$ cat src/rtl/laser_seq_pkg.sv
// Shared encodings for the laser enable sequencer.
// State codes, fault cause bit positions and counter width.
package laser_seq_pkg;

    localparam int CNT_W = 24;

    typedef enum logic [2:0] {
        ST_IDLE     = 3'd0,
        ST_SETTLE   = 3'd1,
        ST_ACTIVE   = 3'd2,
        ST_RAMPDOWN = 3'd3,
        ST_FAULT    = 3'd4
    } seq_state_t;

    localparam int CAUSE_W    = 6;
    localparam int CAUSE_PWR  = 4;
    localparam int CAUSE_WDOG = 5;

endpackage

$ cat src/rtl/seq_timer.sv
// Loadable down-counter shared by settle, cooldown and watchdog timing.
// Holds at zero until reloaded.
module seq_timer
    import laser_seq_pkg::*;
(
    input  logic             clk,
    input  logic             rstn,
    input  logic             i_load,
    input  logic [CNT_W-1:0] i_load_val,
    output logic [CNT_W-1:0] o_value,
    output logic             o_zero
);

    logic [CNT_W-1:0] r_cnt;

    always_ff @(posedge clk or negedge rstn) begin
        if (!rstn) begin
            r_cnt <= '0;
        end else if (i_load) begin
            r_cnt <= i_load_val;
        end else if (r_cnt != '0) begin
            r_cnt <= r_cnt - 1'b1;
        end
    end

    assign o_value = r_cnt;
    assign o_zero  = (r_cnt == '0);

endmodule

$ cat src/rtl/laser_enable_sequencer.sv
// Laser power-up / shutdown sequencer with latched fault causes.
// Outputs are registered decodes of the next state.
module laser_enable_sequencer
    import laser_seq_pkg::*;
#(
    parameter int unsigned SETTLE_CYCLES   = 25000,
    parameter int unsigned COOLDOWN_CYCLES = 12500,
    parameter int unsigned WDOG_CYCLES     = 2500000
) (
    input  logic               clk,
    input  logic               rstn,
    input  logic               enable_req,
    input  logic               pwr_good,
    input  logic               laser_ready,
    input  logic [3:0]         fault_in,
    input  logic               clear_fail,
    input  logic               wdog_kick,
    output logic               laser_pwr_en_n,
    output logic               ta_shutdown,
    output logic [CAUSE_W-1:0] fault_cause,
    output logic [2:0]         seq_state
);

    localparam logic [CNT_W-1:0] SETTLE_LD = CNT_W'(SETTLE_CYCLES - 1);
    localparam logic [CNT_W-1:0] COOL_LD   = CNT_W'(COOLDOWN_CYCLES - 1);
    localparam logic [CNT_W-1:0] WDOG_LD   = CNT_W'(WDOG_CYCLES - 1);

    seq_state_t         r_state;
    seq_state_t         w_state_nxt;
    logic               r_en_n;
    logic               r_ta;
    logic [CAUSE_W-1:0] r_cause;
    logic [CAUSE_W-1:0] w_cause_nxt;
    logic               w_en_n_nxt;
    logic               w_ta_nxt;
    logic               w_load;
    logic [CNT_W-1:0]   w_load_val;
    logic [CNT_W-1:0]   w_cnt;
    logic               w_zero;
    logic               w_fault_hit;
    logic [CAUSE_W-1:0] w_hit_bits;

    seq_timer u_timer (
        .clk       (clk),
        .rstn      (rstn),
        .i_load    (w_load),
        .i_load_val(w_load_val),
        .o_value   (w_cnt),
        .o_zero    (w_zero)
    );

    assign w_fault_hit = (|fault_in) | ~pwr_good;
    assign w_hit_bits  = {1'b0, ~pwr_good, fault_in};

    always_ff @(posedge clk or negedge rstn) begin
        if (!rstn) begin
            r_state <= ST_IDLE;
            r_en_n  <= 1'b1;
            r_ta    <= 1'b1;
            r_cause <= '0;
        end else begin
            r_state <= w_state_nxt;
            r_en_n  <= w_en_n_nxt;
            r_ta    <= w_ta_nxt;
            r_cause <= w_cause_nxt;
        end
    end

    // Fault > watchdog > enable drop > counter expiry.
    always_comb begin
        w_state_nxt = r_state;
        w_cause_nxt = r_cause;
        w_load      = 1'b0;
        w_load_val  = '0;
        unique case (r_state)
            ST_IDLE: begin
                if (enable_req && pwr_good && laser_ready
                    && (fault_in == 4'b0)) begin
                    w_state_nxt = ST_SETTLE;
                    w_load      = 1'b1;
                    w_load_val  = SETTLE_LD;
                end
            end
            ST_SETTLE: begin
                if (w_fault_hit) begin
                    w_state_nxt = ST_FAULT;
                    w_cause_nxt = r_cause | w_hit_bits;
                end else if (!enable_req) begin
                    w_state_nxt = ST_RAMPDOWN;
                    w_load      = 1'b1;
                    w_load_val  = COOL_LD;
                end else if (w_zero) begin
                    w_state_nxt = ST_ACTIVE;
                    w_load      = 1'b1;
                    w_load_val  = WDOG_LD;
                end
            end
            ST_ACTIVE: begin
                if (w_fault_hit) begin
                    w_state_nxt = ST_FAULT;
                    w_cause_nxt = r_cause | w_hit_bits;
                end else if (w_zero && !wdog_kick) begin
                    w_state_nxt = ST_FAULT;
                    w_cause_nxt = r_cause;
                    w_cause_nxt[CAUSE_WDOG] = 1'b1;
                end else if (!enable_req) begin
                    w_state_nxt = ST_RAMPDOWN;
                    w_load      = 1'b1;
                    w_load_val  = COOL_LD;
                end else if (wdog_kick) begin
                    w_load      = 1'b1;
                    w_load_val  = WDOG_LD;
                end
            end
            ST_RAMPDOWN: begin
                if (w_fault_hit) begin
                    w_state_nxt = ST_FAULT;
                    w_cause_nxt = r_cause | w_hit_bits;
                end else if (w_zero) begin
                    w_state_nxt = ST_IDLE;
                end
            end
            ST_FAULT: begin
                if (clear_fail && (fault_in == 4'b0) && !enable_req) begin
                    w_state_nxt = ST_IDLE;
                    w_cause_nxt = '0;
                end
            end
            default: begin
                w_state_nxt = ST_IDLE;
            end
        endcase
    end

    always_comb begin
        w_en_n_nxt = 1'b1;
        w_ta_nxt   = 1'b1;
        unique case (w_state_nxt)
            ST_SETTLE:   w_en_n_nxt = 1'b0;
            ST_ACTIVE: begin
                w_en_n_nxt = 1'b0;
                w_ta_nxt   = 1'b0;
            end
            ST_RAMPDOWN: w_en_n_nxt = 1'b0;
            default: begin
                w_en_n_nxt = 1'b1;
                w_ta_nxt   = 1'b1;
            end
        endcase
    end

    assign laser_pwr_en_n = r_en_n;
    assign ta_shutdown    = r_ta;
    assign fault_cause    = r_cause;
    assign seq_state      = r_state;

    logic w_unused;
    assign w_unused = ^w_cnt;

endmodule

$ cat config.mk
export PLATFORM = ihp-sg13g2
export DESIGN_NAME = laser_enable_sequencer
export DESIGN_NICKNAME = d
export VERILOG_FILES = /design/src/rtl/laser_seq_pkg.sv /design/src/rtl/seq_timer.sv /design/src/rtl/laser_enable_sequencer.sv
export SDC_FILE = /design/constraint.sdc
export NUM_CORES = 1
export LEC_CHECK = 0
export ABC_CLOCK_PERIOD_IN_PS = 3500
export BUFFER_PORTS_ARGS = -buffer_cell sg13g2_buf_2
export CAP_MARGIN = 30
export CORE_ASPECT_RATIO = 0.8
export CORE_MARGIN = 20
export CORE_UTILIZATION = 50
export CTS_BUF_LIST = sg13g2_buf_4
export DETAILED_ROUTE_END_ITERATION = 8
export PLACE_DENSITY = 0.78
export SYNTH_ARGS = -nofsm -noshare
export SYNTH_HDL_FRONTEND = slang
export SYNTH_SLANG_ARGS = --single-unit
$ cat constraint.sdc
create_clock -name clk -period 3.5 [get_ports clk]
set_clock_uncertainty 0.15 [all_clocks]
set_input_delay 0.35 -clock clk [delete_from_list [all_inputs] [get_ports clk]]
set_output_delay 0.35 -clock clk [all_outputs]
set_load 0.02 [all_outputs]
# == Word level (Yosys, flattened, before mapping) ==
# Cells that the tools add are included.
# totals
out_inout_bits,11
inputBits,11
reg_bits,35
# op_classes
n_eq_ne,11
muxes,38
reduce_logical,19
addsub,1
bitwise,3
# ops
cell,n
22-bit two-way mux,7
22-bit one-hot mux with 3 select lines,1
24-bit two-way mux,2
3-bit two-way mux,10
24-bit logical NOT,1
6-bit two-way mux,4
24-bit nonzero test,1
"24-bit by 1-bit subtractor with 24-bit output, second input constant",1
6-bit one-hot mux with 3 select lines,1
15-bit two-way mux,1
3-bit one-hot mux with 5 select lines,1
"3-bit by 2-bit equality test with 1-bit output, second input constant",4
1-bit two-way mux,10
4-bit AND reduction,2
"3-bit by 1-bit equality test with 1-bit output, second input constant",2
1-bit logical AND,6
6-bit by 5-bit bitwise OR with 6-bit output,1
4-bit logical NOT,1
"2-bit != test, second input constant",2
4-bit OR reduction,1
"3-bit equality test, second input constant",1
3-bit logical NOT,1
"3-bit != test, second input constant",1
1-bit one-hot mux with 3 select lines,1
other kinds (8),9

# == Logic depth before layout (Yosys ltp) ==
# logic_depth
ltp_word,8
mapped_depth,9
mapped_depth_nobuf,6

# == Cells and area by module ==
# A second synthesis with hierarchy kept.
# unflattened
cells_unflattened,245
area_unflattened_um2,3815.3
# by_module_without_submodules
mod,area_per_inst_um2,cells_each,n_inst
seq_timer,2471.1,152,1
laser_enable_sequencer,1344.2,93,1

# == Least setup slack after synthesis ==
# Ideal clock, no wire load.
# synth_timing
path_type,reg-to-reg
start,"register u_timer.r_cnt[17], in the netlist u_timer.o_value[17]"
end,"register u_timer.r_cnt[1], in the netlist u_timer.o_value[1]"
setup_time_ns,0.121
stages_incl_launch_ff,9
path_slack_ns,1.892
arrival_time_ns,1.337
required_time_ns,3.229
cell_sequence,dfrbpq_1 -> or4_2 -> or4_2 -> or3_1 -> buf_4 -> mux2_2 -> nand3_1 -> buf_8 -> nand2b_1
# synth_between
elab_chain_cells,6
word_cells_on_any_way,17
# synth_lines
item,line,text
from (decl),seq_timer.sv:14,logic [CNT_W-1:0] r_cnt;
from (signal assigned),seq_timer.sv:20,r_cnt <= i_load_val;
from (signal assigned),seq_timer.sv:22,r_cnt <= r_cnt - 1'b1;
24-bit logical NOT,seq_timer.sv:27,assign o_zero = (r_cnt == '0);
"22-bit two-way mux, or another cell as far along",laser_enable_sequencer.sv:92,end else if (w_zero) begin
"22-bit two-way mux, or another cell as far along",laser_enable_sequencer.sv:88,end else if (!enable_req) begin
"22-bit two-way mux, or another cell as far along",laser_enable_sequencer.sv:85,if (w_fault_hit) begin
22-bit one-hot mux with 3 select lines or 1-bit one-hot mux with 3 select lines (tied branches),laser_enable_sequencer.sv:75,unique case (r_state)
24-bit two-way mux or 2-bit nonzero test (tied branches),--,
# Several ways; a longest one is shown, not always the timed one.
# A chain may end at the register's enable or synchronous reset.

# == Worst setup path in the final report ==
# layout_timing
start,"register u_timer.r_cnt[1], in the netlist u_timer.o_value[1]"
end,"register u_timer.r_cnt[13], in the netlist u_timer.o_value[13]"
# layout_between
elab_chain_cells,6
word_cells_on_any_way,19
# layout_lines
item
"parallel branches: the longest is 6 deep, another holds 24-bit by 1-bit subtractor with 24-bit output"
# Several ways; the timed one is not identified. The select of a mux whose other input is x is not followed.

==> results.toml <==
[die]
die_x_um = 134
io_pins = 22
core_area_mm2 = 0.00672
num_rows = 19
die_height_um = 115
initial_core_util = 0.524
dieArea_mm2 = 0.0154
taps = 0

[place]
hpwl_um = 4580
place.gp.congestion = 0.463
portBuffers = 21
preCtsSetupSlack_ps = 1480

[status]
status = "complete, no violations"

[timing]
rsz0062_at_grt = "false"
post-route-period-util = 0.572
hold_violations = 0
fmax_ghz = 0.500
setup_violations = 0
fin_crit_ps = 2000
worst_slew_pin_slew_ps = 301
tns_ps = 0
drv_fanout = 0
holdWs_ps = 149
setup_ws_ps = 1500
slew_violations = 0
slew_headroom = 0.880

[global_routing]
busiest_layer = "Metal2"
grt_pass1_wl_um = 9790
metal4_usage = 0
metal3_usage = 0.0940
grt_max_degree = 9
antenna_found_initial = 0
grt_pass1_vias = 1695
grt.overflow.total = 0
grtUsagemetal2 = 0.151
grt_usage = 0.0591

[setup_path]
start_kind = "flip-flop"
slowest_delay_ps = 340
crit_type = "flip-flop to flip-flop"
crit_end = "u_timer.o_value[13]"
end_kind = "flip-flop"
arrival_ps = 1960
r2r_cells = 7
timing.rr.start = "u_timer.o_value[1]"
regToRegSetupSlack_ps = 1500
cp.required_ps = 3460
crit_fanout = 8
critPathLaunch = "u_timer.o_value[1]"
crit_top_cell = "nand3_1"
r2r_end = "u_timer.o_value[13]"
slowest_stage = "nand3_1"
worstPathCellList = "nor4_2 -> nand3_1 -> or3_1 -> mux2_2 -> nand3_1 -> buf_1 -> nand2b_1"

[layout]
drive_gt1_frac = 0.162
antenna_cells = 0
fin_util = 0.571
syn2layout_area_growth_pct = 8.90
fillerInstances = 375
fin_nets = 261

[drt]
routedWlPerCell_um = 23.7
ant_nets = 0
firstDrtPassIters = 4
routed_wl_um = 5990
vias_per_cell = 6.41
drt_iter0_drc = 75
vias = 1621
route.detailed.drc = 0

[clock_network]
clkTransAtPathRegs_ps = 40
cts_buffers = 9
clock-sinks = 35
cts_tree = "done"
post-cts-setup-buffer-count = 0
clk_path_buf_depth = 2
root_buffer = "buf_4"
clock_latency_ps = 230
cts-resized-gates = 0
htree_levels = 3
postCtsHoldBufs = 0

[yosys]
yosysTopAreaCell = "dfrbpq_1"
ys_warn_count = 1
yosysSeqAreaShare = 0.486
synth_simple_gate_area_frac = 0.272
synth_nets = 228
ys_seq_elements = 35
synth_xor_area_frac = 0.0576
synth_compound_area_frac = 0.129
synth_ff_type = "dfrbpq_1"
synthTopCellsByArea = "dfrbpq_1 (49%), a21oi_1 (5.9%), o21ai_1 (4.9%)"
synth_cells = 217
yosys-top-cells-count = "dfrbpq_1 (35), a21oi_1 (23), nand2_1 (22), nor2_1 (20), o21ai_1 (19)"
synth_cell_types = 34
synth.most_common_cell = "dfrbpq_1"
synthMuxAreaShare = 0.0160
avgSynthCellArea_um2 = 16.2
synth_comb_area_leader = "simple AND/OR/NAND/NOR gates"
yosys.area.top_type_share = 0.486
syn_area_mm2 = 0.00353

[power]
max-vdd-ir-drop_mv = 1.68
power_density_mw_per_mm2 = 258
p_leak_uw = 0.197

[job]
cap_viol_max_count = 0

[min_path]
whs_path_depth = 2
hold_class = "flip-flop to flip-flop"
hold_start = "fault_cause[0]"
-- stage by stage --
step	cell area [um^2]	std cells	total power, uW
2_1_floorplan	3530	217	766
3_3_place_gp	3680	239	800
3_5_place_dp	3680	239	805
4_1_cts	3840	253	997
5_1_grt	3840	253	1030
6_report	3840	253	992
-- layout by cell type (no fill, tap or decap) --
| cell type | netlist | final |
|---|---|---|
| nand4_1 | 2 | 2 |
| buf_1 | 3 | 10 |
| or4_2 | 3 | 3 |
| xnor2_1 | 6 | 6 |
| and2_1 | 3 | 3 |
| nand3b_1 | 2 | 2 |
| a21oi_1 | 23 | 23 |
| and3_1 | 1 | 1 |
| or3_1 | 2 | 2 |
| or2_1 | 5 | 5 |
| nor2_1 | 20 | 20 |
| nand3_1 | 5 | 5 |
| or2_2 | 3 | 3 |
| buf_4 | 3 | 9 |
| a22oi_1 | 2 | 2 |
| nand2b_1 | 6 | 6 |
| xor2_1 | 8 | 8 |
| or3_2 | 1 | 1 |
| buf_2 | 2 | 21 |
| mux2_2 | 1 | 1 |
| nand2_1 | 22 | 22 |
| nor4_2 | 1 | 1 |
| nand2b_2 | 1 | 1 |
| nor4_1 | 4 | 4 |
| dfrbpq_1 | 35 | 35 |
| a21o_1 | 4 | 4 |
| mux2_1 | 2 | 2 |
| or4_1 | 4 | 4 |
| nor3_1 | 8 | 8 |
| inv_1 | 6 | 11 |
| o21ai_1 | 19 | 19 |
| nor3_2 | 1 | 1 |
| nor2b_1 | 8 | 8 |
-- critical path, delay by kind of cell, from the launching register on --
kind,cells,cell delay (ps)
flops,1,220
buf+inv,1,180
simple gates,5,1160
mux,1,180
-- worst min path at each step --
stage	slack [ps]	end
floorplan	110	u_timer.o_value[23]
global placement	130	u_timer.o_value[23]
detailed placement	140	u_timer.o_value[23]
CTS	150	fault_cause[0]
global route	180	u_timer.o_value[19]
finish	150	fault_cause[0]
-- cells by family after synthesis --
family | count (synthesis)
AOI/OAI and AO/OA | 48
and+or+nand+nor | 102
DFF | 35
muxes | 3
xor gates and xnor gates | 14
buffers and inverters | 15
-- final cells by class --
class,count,area (um^2),area share
Clock inverter,5,27.2,0.00709
Sequential cell,35,1710,0.447
Multi-Input combinational cell,167,1670,0.435
Clock buffer,9,131,0.0340
Timing Repair Buffer,31,263,0.0685
Inverter,6,32.7,0.00851
-- sequential cells by signal (all words and copies together) (netlist names) --
register and cells:
laser_pwr_en_n 1, fault_cause 6, u_timer.o_value 24, seq_state 3, ta_shutdown 1
-- metal layers --
layer / up-vias / routed length (um) / part of all wire
Metal5: - / 0 / 0
Metal4: 0 / 190 / 0.032
Metal3: 40 / 2610 / 0.44
Metal2: 737 / 3190 / 0.53
Metal1: 844 / - / -
-- where the power goes --
group	internal (uW)	total [uW]	switching, uW
Clock	98.3	191	92.8
Sequential	634	680	45.7
Combinational	64.6	121	56.1
Total	797	992	195
Power figures use the tool's default switching activity.
